==> src/rtl/fifo_drain.sv <==
`timescale 1ns/1ps
// fifo_drain
// Read-side controller for a synchronous FIFO. Issues reads on the FIFO port,
// absorbs the one-cycle read latency in a 2-entry output buffer and presents
// the words in order on a valid/ready stream. Sustains one word per cycle
// when the FIFO has data and the consumer is ready.
//
// Ports:
//   clk         rising-edge clock
//   reset       synchronous active-high reset
//   enable      permission to issue new FIFO reads
//   fifo_empty  FIFO empty flag
//   fifo_data   FIFO read data, valid the cycle after an accepted read
//   fifo_rd_en  FIFO read strobe
//   out_valid   out_data holds a word
//   out_ready   consumer accepts the word this cycle
//   out_data    head word of the output buffer
//   busy        controller is not idle
//   rd_count    words delivered since reset (wraps)
module fifo_drain #(
    parameter int WIDTH = 8,
    parameter int CNT_W = 16
) (
    input  logic             clk,
    input  logic             reset,
    input  logic             enable,
    input  logic             fifo_empty,
    input  logic [WIDTH-1:0] fifo_data,
    output logic             fifo_rd_en,
    output logic             out_valid,
    input  logic             out_ready,
    output logic [WIDTH-1:0] out_data,
    output logic             busy,
    output logic [CNT_W-1:0] rd_count
);

    typedef enum logic [1:0] {
        IDLE   = 2'd0,
        ACTIVE = 2'd1,
        FLUSH  = 2'd2
    } state_t;

    state_t           state_q, state_d;
    logic [1:0]       occ_q, occ_d;
    logic             inflight_q;
    logic [WIDTH-1:0] head_q, head_d;
    logic [WIDTH-1:0] tail_q, tail_d;
    logic [CNT_W-1:0] cnt_q;

    logic       pop;
    logic       capture;
    logic [2:0] level;

    assign out_valid = (occ_q != 2'd0);
    assign out_data  = head_q;
    assign busy      = (state_q != IDLE);
    assign rd_count  = cnt_q;

    assign pop     = out_valid && out_ready;
    // A read issued last cycle returns data now; it always lands in the buffer.
    assign capture = inflight_q;

    // Buffered plus in-flight words, net of this cycle's pop. Reading only
    // while this is below 2 keeps the buffer from ever overflowing, and the
    // dependence on out_ready is what allows a read every cycle when draining.
    assign level      = {1'b0, occ_q} + {2'b00, inflight_q};
    assign fifo_rd_en = (state_q == ACTIVE) && enable && !fifo_empty &&
                        (level < (3'd2 + {2'b00, pop}));

    always_comb begin
        head_d = head_q;
        tail_d = tail_q;
        occ_d  = occ_q;
        case ({capture, pop})
            2'b10: begin
                if (occ_q == 2'd0) head_d = fifo_data;
                else               tail_d = fifo_data;
                occ_d = occ_q + 2'd1;
            end
            2'b01: begin
                head_d = tail_q;
                occ_d  = occ_q - 2'd1;
            end
            2'b11: begin
                // Head leaves and a new word arrives: with one entry the new
                // word becomes the head directly.
                if (occ_q == 2'd1) begin
                    head_d = fifo_data;
                end else begin
                    head_d = tail_q;
                    tail_d = fifo_data;
                end
            end
            default: ;
        endcase
    end

    always_comb begin
        state_d = state_q;
        case (state_q)
            IDLE:    if (enable) state_d = ACTIVE;
            ACTIVE:  if (!enable) state_d = FLUSH;
            FLUSH: begin
                if (enable)
                    state_d = ACTIVE;
                else if (!inflight_q && (occ_q == 2'd0))
                    state_d = IDLE;
            end
            default: state_d = IDLE;
        endcase
    end

    always_ff @(posedge clk) begin
        if (reset) begin
            state_q    <= IDLE;
            occ_q      <= 2'd0;
            inflight_q <= 1'b0;
            head_q     <= '0;
            tail_q     <= '0;
            cnt_q      <= '0;
        end else begin
            state_q    <= state_d;
            occ_q      <= occ_d;
            inflight_q <= fifo_rd_en;
            head_q     <= head_d;
            tail_q     <= tail_d;
            if (pop) cnt_q <= cnt_q + 1'b1;
        end
    end

endmodule

==> config.mk <==
export PLATFORM = ihp-sg13g2
export DESIGN_NAME = fifo_drain
export DESIGN_NICKNAME = d
export VERILOG_FILES = /design/src/rtl/fifo_drain.sv
export SDC_FILE = /design/constraint.sdc
export NUM_CORES = 1
export LEC_CHECK = 0
export ABC_AREA = 1
export BUFFER_PORTS_ARGS = -buffer_cell sg13g2_buf_2
export CORE_MARGIN = 30
export CORE_UTILIZATION = 55
export DETAILED_ROUTE_END_ITERATION = 16
export MAX_ROUTING_LAYER = Metal4
export PLACE_DENSITY = 0.81
export REMOVE_ABC_BUFFERS = 1
export SYNTH_ARGS = -nofsm -noshare
export SYNTH_HDL_FRONTEND = slang
export SYNTH_SLANG_ARGS = --single-unit
==> constraint.sdc <==
create_clock -name clk -period 2.98 [get_ports clk]
set_clock_uncertainty 0.1 [all_clocks]
set_input_delay 0.596 -clock clk [delete_from_list [all_inputs] [get_ports clk]]
set_output_delay 0.596 -clock clk [all_outputs]
set_load 0.1 [all_outputs]
======== Word level (Yosys, flattened, before mapping) ========
Index checks and enable logic that the tools add are counted.
word-level totals
  output and inout port bits .............. 27
  bits of input ports ..................... 13
  bits in registers ....................... 37
  word-level logic and storage cells ...... 53
operators by class
  multiplexer cells ....................... 12
  add/sub/neg operators ................... 5
  $lt $le $gt $ge ......................... 1
  reductions and logical operators ........ 17
  equal/unequal tests ..................... 12
operators by type and width
  kind                                                                   count
  8-bit 2-to-1 mux                                                       4
  8-bit one-hot mux with 3 select lines                                  1
  16-bit by 1-bit adder with 16-bit output, second input constant        1
  8-bit one-hot mux with 2 select lines                                  1
  2-bit != test, second input constant                                   5
  2-bit 2-to-1 mux                                                       4
  2-bit nonzero test                                                     4
  2-bit by 1-bit equality test with 1-bit output, second input constant  3
  2-bit equality test, second input constant                             3
  2-bit one-hot mux with 3 select lines                                  1
  3-bit AND reduction                                                    2
  1-bit logical AND                                                      5
  2-bit logical NOT                                                      2
  2-bit one-hot mux with 2 select lines                                  1
  2-bit by 1-bit adder with 3-bit output                                 1
  2-bit by 1-bit adder with 3-bit output, first input constant           1
  3-bit less-than comparator                                             1
  3-bit != test, second input constant                                   1
  3-bit nonzero test                                                     1
  2-bit by 1-bit adder with 2-bit output, second input constant          1
  1-bit logical NOT                                                      2
  2-bit AND reduction                                                    1
  2-bit by 1-bit subtractor with 2-bit output, second input constant     1

======== Depth between registers and ports, before layout ========
Gate-level depths: netlist of the first run.
  depth after elaboration ................. 5
  gate-level depth with buffers ........... 11
  mapped depth without buffers ............ 11

======== Worst setup path after synthesis of the first run ========
OpenSTA, ideal clock, no wires.
  kind .................................... input to output
  start ................................... input out_ready
  end ..................................... output fifo_rd_en
  path buffers ............................ 0
  path slack .............................. 0.510 ns
  data required time ...................... 2.284 ns
  data arrival time ....................... 1.774 ns
  cell stages on the path ................. 6
  path through ............................ inv_2 -> nand2_1 -> nand2_1 -> o21ai_1 -> inv_1 -> nor3_1
on the way
  cells in the longest elaborated chain, start to end .. 4
RTL lines
  item                                    RTL line  RTL
  start, declared                         31        input logic out_ready,
  1-bit logical AND                       59        assign pop = out_valid && out_ready;
  2-bit by 1-bit adder with 3-bit output  68        (level < (3'd2 + {2'b00, pop}));
  3-bit less-than comparator              68
  1-bit logical AND                       67        assign fifo_rd_en = (state_q == ACTIVE) && enable && !fifo_empty &&
  end, declared                           29        output logic fifo_rd_en,
No other way between the ends.

======== Final worst setup path of the first run ========
Ends and elaborated chain as after synthesis.

==> results of run 1 <==
[state kept, by name, summed over array words and instances (netlist names)]
register  count
state_q       2
capture       1
rd_count     16
tail_q        8
out_data      8
occ_q         2
[cells in the mapped netlist]
library cell | instances | share of area (%)
inv_1 | 30 | 5.2
nor2b_2 | 1 | 0.41
nor3_2 | 2 | 1.0
dfrbpq_1 | 37 | 58
a21oi_1 | 26 | 7.5
nor4_1 | 1 | 0.35
and2_1 | 1 | 0.29
nor2_1 | 30 | 6.9
a21o_1 | 2 | 0.81
inv_2 | 1 | 0.23
tiehi | 1 | 0.23
buf_1 | 8 | 1.9
nand3_1 | 3 | 0.87
o21ai_1 | 20 | 5.8
nand2_2 | 2 | 0.69
nor2_2 | 2 | 0.69
nand2_1 | 13 | 3.0
nor2b_1 | 4 | 1.2
nor3_1 | 15 | 4.3
nand4_1 | 2 | 0.69
[metrics by stage]
step | total power, W | worst slack [ps]
CTS | 0.000980 | 985
detailed placement | 0.000758 | 901
floorplan | 0.000737 | 510
global route | 0.00100 | 888
global placement | 0.000757 | 971
finish | 0.000974 | 989
[path summary, 6_finish.rpt]
path                                    end  cells after the start  slack, ps              startpoint
setup / recovery                 fifo_rd_en                      8        990               out_ready
hold / removal       tail_q[6]$_SDFFE_PP0P_                      2        200  tail_q[6]$_SDFFE_PP0P_
setup reg to reg  rd_count[15]$_SDFFE_PP0P_                     10       1310   occ_q[0]$_SDFFE_PP0P_
hold reg to reg      tail_q[6]$_SDFFE_PP0P_                      2        200  tail_q[6]$_SDFFE_PP0P_
[area by class of cell]
class                   count  area share (%)
multi-input cells         124            27.7
flip-flops and latches     37            46.3
inverters                  31            4.35
repair buffers             50            11.1
clock inverters             3           0.417
clock buffers               9            3.33
tie cells                  37            6.86
[layout by cell type (no fill, tap or decap), types with 3 or more instances in the layout]
cell type  Yosys  final
o21ai_1       20     20
buf_1          8     11
nor3_1        15     15
nand3_1        3      3
nor2b_1        4      4
tiehi          1     37
inv_1         30     33
buf_2          0     39
nand2_1       13     13
a21oi_1       26     26
nor2_1        30     30
dfrbpq_1      37     37
buf_4          0      9
[worst reg2reg max path, stage by stage, from the launching register on]
cell and delay, ps:
dfrbpq_1 210, nor2_2 60, nor2_2 140, nand3_1 180, nor3_2 150, nand4_1 190, nor3_2 180, nand2_2 90
nor2b_2 100, nand3_1 80, nor2b_1 80
[cells by family (layout without fill, tap and decap cells)]
group	after synthesis	after routing	synth area share, %
buf+inv	39	93	7.30
compound gates	48	48	14.1
other cells	1	37	0.232
flops	37	37	57.8
simple gates	76	76	20.5
[metal layers]
metal   GRT usage (%)  vias up  wire [um]  part of all wire (%)
Metal1              -      816          -                     -
Metal2           11.3      611       3190                    57
Metal3           6.54       14       2380                    42
Metal4              0        0         37                  0.66
Metal5              -        -          0                     0
[power groups by stage]
stage               logic [W]  registers, W  clock network [W]
finish              0.0000665      0.000684           0.000224
global route        0.0000726      0.000683           0.000247
CTS                 0.0000663      0.000683           0.000230
detailed placement  0.0000662      0.000692                  0
global placement    0.0000658      0.000691                  0
floorplan           0.0000267      0.000710                  0
==> metrics.txt, run 1 <==
standard-cell rows=19; number of pins with negative max-slew slack in the final report=0; Avg Cell Area, Syn=15.6 sq um; sum of net half-perimeters after detailed placement=4650 um; vias in the first global route=1430; portion of total power attributed to the clock network=23.0%; register bit count reported by yosys=37; Total GRT Usage=5.99%; H-Tree Level Count=3; number of buffers added by the clock tree synthesis step=9; weighted congestion reported at the end of routability-driven placement=0.608; CTS tree=built; Gates resized, CTS repair=0; number of antenna violations at the first check in global routing=0; number of buffer and inverter instances along the worst setup path=4; largest net degree at the start of global routing=9; proportion of layout cells with a drive suffix above 1=19.2%; DRT Wirelength=5610 um; number of setup buffers added after CTS=0; maximum cell stage delay along the critical path=250 ps; final worst hold slack=197 ps; quantity of hold-fixing buffers added after cts=0; Sum Neg Setup Slack=0 ps; placed cell count=279; Core Footprint=0.00538 sq mm; count of maximum capacitance violations=0; num tapcells=0; share of the core filled with cells=72.8%; post-layout instance count excluding filler cells=291; Final setup violation count=0; worst path required time=2280 ps; per-cell via count in the routed design=4.95; maximum clock frequency=0.502 GHz; post-detailed-route count of antenna-violating nets=0; highest ir drop seen on vdd=3.08 mV; internal power=0.000810 W; placed cell area=0.00377 sq mm; post-route minimum period=1990 ps; netlist area before placement=0.00313 sq mm; worst skew pair latency=220 ps; clock sinks=37; sequential fraction of design power=70.1%; IO Pins=40; Die X=135 um; switching fraction of total power=16.9%; CTS Buffer Depth=2; run status=finished, final reports clean; tightest slew margin relative to the limit=91.1%; register clock-pin slew on the reported worst setup and hold paths=40 ps; final cycle utilization of the critical path=66.8%; slew at the pin closest to its max-slew limit=222 ps; height of the chip=135 um; highest net fanout along the worst path=3; sequential area share after synthesis=57.8%; Remaining Overflow, GRT=0; power density over cell area=249 mW/mm^2; multi-input gate area in the final layout=0.00109 sq mm; data arrival at the endpoint of the critical path=1290 ps; global-route wire length before repair=8600 um; Pleak=110 nW; CP Class=input pin to output pin; worst min-delay path class=flip-flop to flip-flop; RSZ-0062 raised after global routing=no; number of filler instances in the final layout=260; Netlist cell types=20; First-pass DRT Iterations=4; DRC errors left=0; starting utilization of the core area=58.3%; Clock Tree Root=buf_4; post-synthesis instance total=201; Sequential Area=0.00181 sq mm; number of max-fanout violations in the final report=0; final-stage net count=303; design area=0.00392 sq mm; cell-by-cell trace of the critical path=buf_2 -> inv_2 -> nand2_1 -> nand2_1 -> o21ai_1 -> inv_1 -> nor3_1 -> buf_2; Layout Area Growth over Synthesis=25.0%; die outline area=0.0184 sq mm; P_sw=0.000164 W; category of the worst setup path capture point=output pin; Largest delay share family, worst path=buffers and inverters; IO Port Bufs=39; number of antenna diodes=0; DRC violation total after the first TritonRoute iteration=75; CP max-delay cell=buf_2; fraction of power consumed by combinational cells=6.8%; Avg WL per Cell=19.3 um; number of warning messages in the yosys log=1; count of vias placed by the detailed router=1441; category of the worst setup path launch point=input pin; endpoints failing hold=0
(Power assumes the default switching activity.)
==> run 2: changes to the inputs <==
--- a/config.mk
+++ b/config.mk
@@ -5,13 +5,13 @@
 export SDC_FILE = /design/constraint.sdc
 export NUM_CORES = 1
 export LEC_CHECK = 0
-export ABC_AREA = 1
+export ABC_AREA = 0
 export BUFFER_PORTS_ARGS = -buffer_cell sg13g2_buf_2
 export CORE_MARGIN = 30
 export CORE_UTILIZATION = 55
 export DETAILED_ROUTE_END_ITERATION = 16
 export MAX_ROUTING_LAYER = Metal4
-export PLACE_DENSITY = 0.81
+export PLACE_DENSITY = 0.8
 export REMOVE_ABC_BUFFERS = 1
 export SYNTH_ARGS = -nofsm -noshare
 export SYNTH_HDL_FRONTEND = slang
==> constraint.sdc (replaced) <==
create_clock -name clk -period 1.9 [get_ports clk]
set_clock_uncertainty 0.1 [all_clocks]
set_input_delay 0.38 -clock clk [delete_from_list [all_inputs] [get_ports clk]]
set_output_delay 0.38 -clock clk [all_outputs]
set_load 0.1 [all_outputs]
==> metrics.txt, run 2 <==
P_sw=0.000233 W; Post-Place Worst Slack=248 ps; number of buffer and inverter instances along the worst setup path=3; quantity of hold-fixing buffers added after cts=0; CP max-delay cell=buf_2; number of pins with negative max-slew slack in the final report=0; Largest delay share family, worst path=buffers and inverters; Total GRT Usage=6.39%; portion of total power attributed to the clock network=23.5%; per-cell via count in the routed design=5.54; RSZ-0062 raised after global routing=no; hold depth=2; weighted congestion reported at the end of routability-driven placement=0.602; worst path setup slack after routing=234 ps; most common flop cell mapped by yosys=dfrbpq_1; cell type with the largest total area after synthesis=dfrbpq_1; Clock Tree Root=buf_4; category of the worst setup path launch point=input pin; HP Start=tail_q[1]$_SDFFE_PP0P_; IO Pins=40; Detail Route Metal4 WL=150 um; starting utilization of the core area=57.7%; Avg WL per Cell=21.8 um; Metal2 routed wirelength after detailed routing=3770 um; Netlist cell types=30; post-synthesis instance total=208; placed cell area=0.00399 sq mm; count of maximum capacitance violations=0; tightest slew margin relative to the limit=85.1%; sum of net half-perimeters after detailed placement=5100 um; sequential fraction of design power=71.4%; internal power=0.00126 W; die outline area=0.0193 sq mm; maximum clock frequency=0.600 GHz; Worst Reg-to-Reg Cells=5; Reg2Reg Setup Slack=470 ps; IO Port Bufs=39; worst skew pair latency=220 ps; sequential area share after synthesis=52.8%; most common library cell in the layout ignoring fill and taps=buf_2; number of antenna violations at the first check in global routing=0; Die X=139 um; worst min-delay path class=flip-flop to flip-flop; most frequent cell after synthesis=dfrbpq_1; area fraction of the dominant cell type after synthesis=52.8%; Gates resized, CTS repair=0; DRT Wirelength=6330 um; post-route minimum period=1670 ps; highest net fanout along the worst path=6; proportion of layout cells with a drive suffix above 1=17.5%; Layout Area Growth over Synthesis=20.4%; number of antenna diodes=0; CTS Buffer Depth=2; worst path required time=1420 ps; highest ir drop seen on vdd=3.07 mV; power density over cell area=361 mW/mm^2; clock sinks=37; slew at the pin closest to its max-slew limit=373 ps; launch instance of the worst register-to-register path=rd_count[0]$_SDFFE_PP0P_; maximum cell stage delay along the critical path=240 ps; Core Footprint=0.00595 sq mm; vias in the first global route=1647; largest net degree at the start of global routing=9; most used cells in the layout excluding fill and tap cells=buf_2 (39), dfrbpq_1 (37), tiehi (37), nor2_1 (21), a21oi_1 (21); standard-cell rows=20; register clock-pin slew on the reported worst setup and hold paths=40 ps; routed length on Metal3=2410 um; final cycle utilization of the critical path=87.7%; number of filler instances in the final layout=304; data arrival at the endpoint of the critical path=1190 ps; design area=0.00414 sq mm; cell-by-cell trace of the critical path=buf_2 -> buf_1 -> nor2b_1 -> nor2_1 -> a21oi_1 -> nor3_1 -> buf_2; Pleak=129 nW; Remaining Overflow, GRT=0; final-stage net count=303; run status=finished, final reports clean; share of the core filled with cells=69.5%; global-route wire length before repair=10100 um; height of the chip=139 um; netlist area before placement=0.00343 sq mm; num tapcells=0; Most Frequent Cell on Critical Path=buf_2; count of vias placed by the detailed router=1612; number of max-fanout violations in the final report=0; endpoints failing hold=0; top post-synthesis cells by area=dfrbpq_1 (53%), a21oi_1 (5.5%), nor2_1 (4.4%); CP Class=input pin to output pin; worst r2r dst=rd_count[14]$_SDFFE_PP0P_; number of flip-flops under the largest register name=16; switching fraction of total power=15.6%; Avg Cell Area, Syn=16.5 sq um; DRC violation total after the first TritonRoute iteration=101; capture endpoint of the worst hold path=tail_q[1]$_SDFFE_PP0P_; category of the worst setup path capture point=output pin; CTS tree=built; H-Tree Level Count=3; DRC errors left=0; post-detailed-route count of antenna-violating nets=0; number of buffers added by the clock tree synthesis step=9; First-pass DRT Iterations=4; cell types with the highest counts after synthesis=dfrbpq_1 (37), a21oi_1 (21), nor2_1 (21); Final setup violation count=0; fraction of power consumed by combinational cells=5.1%; number of warning messages in the yosys log=1; number of setup buffers added after CTS=0; register bit count reported by yosys=37
## run 2: cell types whose count changed after synthesis, moves of 4 or more
cell and delta:
a21oi_1 -5, a221oi_1 +8, and2_1 +9, inv_1 -22, nand2_1 +6, nand2b_1 +4, nor2_1 -9, nor3_1 -4
o21ai_1 -5, xnor2_1 +6
## run 2: cell type report
type | instances | area [sq um] | share of cell area (%)
clock buffer | 9 | 131 | 3.16
multi-input combinational | 149 | 1440 | 34.9
inverter | 8 | 43.5 | 1.05
tie | 37 | 269 | 6.49
sequential | 37 | 1810 | 43.8
timing repair buffer | 48 | 419 | 10.1
clock inverter | 3 | 16.3 | 0.395
## run 2: power by group through the flow
stage | registers (W) | logic (W) | clock network, W
after floorplan | 0.00109 | 0.0000270 | 0
after global placement | 0.00108 | 0.0000747 | 0
after detailed placement | 0.00108 | 0.0000754 | 0
after CTS | 0.00106 | 0.0000754 | 0.000360
after global routing | 0.00106 | 0.0000831 | 0.000390
final | 0.00106 | 0.0000763 | 0.000350
## run 2: worst reg2reg max path: stages (launching register included)
cell and delay, ps:
dfrbpq_1 250, nand4_1 240, or3_2 280, buf_1 150, or4_1 210, a21oi_1 70
## run 2: cells by family after synthesis
logic type      synth area share [%]
simple gates                    24.5
compound gates                  13.3
flops                           52.8
buf+inv                         4.97
xor+xnor                        3.80
mux                            0.528
other cells                    0.211
## run 2: stage by stage
step	setup TNS, ps	std cells	hold WS [ps]	power [W]
detailed placement	0	279	193	0.00115
CTS	0	291	204	0.00150
floorplan	-133	231	168	0.00112
global placement	0	279	187	0.00115
finish	0	291	202	0.00149
global route	0	291	205	0.00154
## run 2: how the worst max path moves through the flow
stage | endpoint | depth (start not counted) | startpoint | slack, ps
4_1_cts | fifo_rd_en | 7 | out_ready | 240
3_3_place_gp | fifo_rd_en | 7 | out_ready | 280
5_1_grt | fifo_rd_en | 7 | out_ready | 160
3_5_place_dp | fifo_rd_en | 7 | out_ready | 250
6_report | fifo_rd_en | 7 | out_ready | 230
2_1_floorplan | fifo_rd_en | 4 | out_ready | -130
## run 2: metal layers
layer / GRT usage [%] / share of wire (%)
Metal2: 13.0 / 60
Metal3: 6.24 / 38
Metal4: 0 / 2.4
Metal5: - / 0
==> run 3: changes to the inputs <==
--- a/config.mk
+++ b/config.mk
@@ -8,10 +8,10 @@
 export ABC_AREA = 0
 export BUFFER_PORTS_ARGS = -buffer_cell sg13g2_buf_2
 export CORE_MARGIN = 30
-export CORE_UTILIZATION = 55
+export CORE_UTILIZATION = 30
 export DETAILED_ROUTE_END_ITERATION = 16
 export MAX_ROUTING_LAYER = Metal4
-export PLACE_DENSITY = 0.8
+export PLACE_DENSITY = 0.48
 export REMOVE_ABC_BUFFERS = 1
 export SYNTH_ARGS = -nofsm -noshare
 export SYNTH_HDL_FRONTEND = slang
==> metrics.txt, run 3 (synthesis gave the netlist of run 2 again) <==
run status=finished, final reports clean; final cycle utilization of the critical path=82.2%; sum of net half-perimeters after detailed placement=5320 um; num tapcells=0; start point of the critical path=out_ready; starting utilization of the core area=30.5%; IO Pins=40; category of the worst setup path capture point=output pin; routed length on Metal3=3140 um; per-cell via count in the routed design=5.31; power density over cell area=364 mW/mm^2; number of flip-flops under the largest register name=16; Most Frequent Cell on Critical Path=buf_2; worst skew pair latency=220 ps; maximum clock frequency=0.640 GHz; final worst hold slack=197 ps; H-Tree Level Count=3; Metal2 routed wirelength after detailed routing=3660 um; DRC violation total after the first TritonRoute iteration=56; Layout Area Growth over Synthesis=20.7%; weighted congestion reported at the end of routability-driven placement=0.614; CTS Buffer Depth=2; P_sw=0.000249 W; tightest slew margin relative to the limit=83.8%; post-route minimum period=1560 ps; switching fraction of total power=16.5%; internal power=0.00126 W; CP Class=input pin to output pin; highest ir drop seen on vdd=2.32 mV; proportion of layout cells with a drive suffix above 1=18.2%; post-layout instance count excluding filler cells=292; count of maximum capacitance violations=0; DRC errors left=0; Reg2Reg Setup Slack=510 ps; register clock-pin slew on the reported worst setup and hold paths=40 ps; cell-by-cell trace of the critical path=buf_2 -> inv_1 -> o21ai_1 -> a21oi_1 -> nor3_1 -> buf_2; final-stage net count=304; Post-Place Worst Slack=340 ps; number of pins with negative max-slew slack in the final report=0; slew at the pin closest to its max-slew limit=406 ps; DRT Wirelength=6820 um; Core Footprint=0.0113 sq mm; fraction of power consumed by combinational cells=5.1%; IO Port Bufs=39; CP max-delay cell=buf_2; worst r2r dst=rd_count[14]$_SDFFE_PP0P_; number of max-fanout violations in the final report=0; data arrival at the endpoint of the critical path=1080 ps; most used cells in the layout excluding fill and tap cells=buf_2 (41), dfrbpq_1 (37), tiehi (37), nor2_1 (21), a21oi_1 (21); number of buffers added by the clock tree synthesis step=9; vias in the first global route=1682; die outline area=0.0279 sq mm; number of antenna violations at the first check in global routing=0; last element of the critical path=fifo_rd_en; RSZ-0062 raised after global routing=no; global-route wire length before repair=10600 um; category of the worst setup path launch point=input pin; First-pass DRT Iterations=3; endpoints failing hold=0; worst path setup slack after routing=337 ps; portion of total power attributed to the clock network=24.4%; sequential fraction of design power=70.6%; quantity of hold-fixing buffers added after cts=0; Detail Route Metal4 WL=19 um; number of setup buffers added after CTS=0; largest net degree at the start of global routing=9; number of antenna diodes=0; height of the chip=167 um; CTS tree=built; Avg WL per Cell=23.3 um; Die X=167 um; Worst Reg-to-Reg Cells=5; worst min-delay path class=flip-flop to flip-flop; worst path required time=1420 ps; clock sinks=37; HP Start=tail_q[2]$_SDFFE_PP0P_; post-detailed-route count of antenna-violating nets=0; highest net fanout along the worst path=5; most common library cell in the layout ignoring fill and taps=buf_2; count of vias placed by the detailed router=1551; placed cell count=280; Gates resized, CTS repair=0; Total GRT Usage=4.75%; launch instance of the worst register-to-register path=rd_count[0]$_SDFFE_PP0P_; standard-cell rows=28; maximum cell stage delay along the critical path=240 ps; Remaining Overflow, GRT=0; Clock Tree Root=buf_4; Final setup violation count=0; Total Power=0.00151 W; Pleak=453 nW
## run 3: cell types whose count changed in the layout (fill, tap and decap cells not counted), sizes merged
cell and delta:
buf +1
## run 3: worst min path at each step
stage	cells past startpoint	slack (ps)	endpoint
after floorplan	1	170	state_q[0]$_SDFFE_PP0P_
after global placement	1	180	state_q[0]$_SDFFE_PP0P_
after detailed placement	2	190	tail_q[2]$_SDFFE_PP0P_
after CTS	2	200	tail_q[2]$_SDFFE_PP0P_
after global routing	2	200	tail_q[2]$_SDFFE_PP0P_
final	2	200	tail_q[2]$_SDFFE_PP0P_
## run 3: per-layer routing
metal / vias up / global-route usage (%) / share of wire (%)
Metal1: 882 / - / -
Metal5: - / - / 0
Metal4: 0 / 0 / 0.28
Metal3: 8 / 5.72 / 46
Metal2: 661 / 8.26 / 54
## run 3: final cells by class
type / instances / area, sq um
clock buffers: 9 / 131
inverters: 8 / 43.5
fillers: 753 / 7130
clock inverters: 3 / 16.3
tie cells: 37 / 269
multi-input cells: 149 / 1440
repair buffers: 49 / 430
flip-flops and latches: 37 / 1810
## run 3: power by group through the flow
| stage | Clock [W] | Combinational [W] | Sequential, W |
|---|---|---|---|
| floorplan | 0 | 0.0000270 | 0.00109 |
| global placement | 0 | 0.0000769 | 0.00108 |
| global route | 0.000420 | 0.0000846 | 0.00106 |
| detailed placement | 0 | 0.0000768 | 0.00108 |
| CTS | 0.000389 | 0.0000770 | 0.00106 |
| finish | 0.000367 | 0.0000762 | 0.00106 |
## run 3: critical path, delay by kind of cell
family                 cells  cell delay, ps
buffers and inverters      3             370
AND/OR/NAND/NOR            1             120
AO/OA/AOI/OAI              2             200
## run 3: through the flow
step | utilization, % | TNS (ps) | area, sq um
after floorplan | - | -133 | 3570
after global placement | 35.5 | 0 | 4000
after detailed placement | 35.5 | 0 | 4000
after CTS | 36.8 | 0 | 4150
after global routing | 36.8 | 0 | 4150
final | 36.8 | 0 | 4150
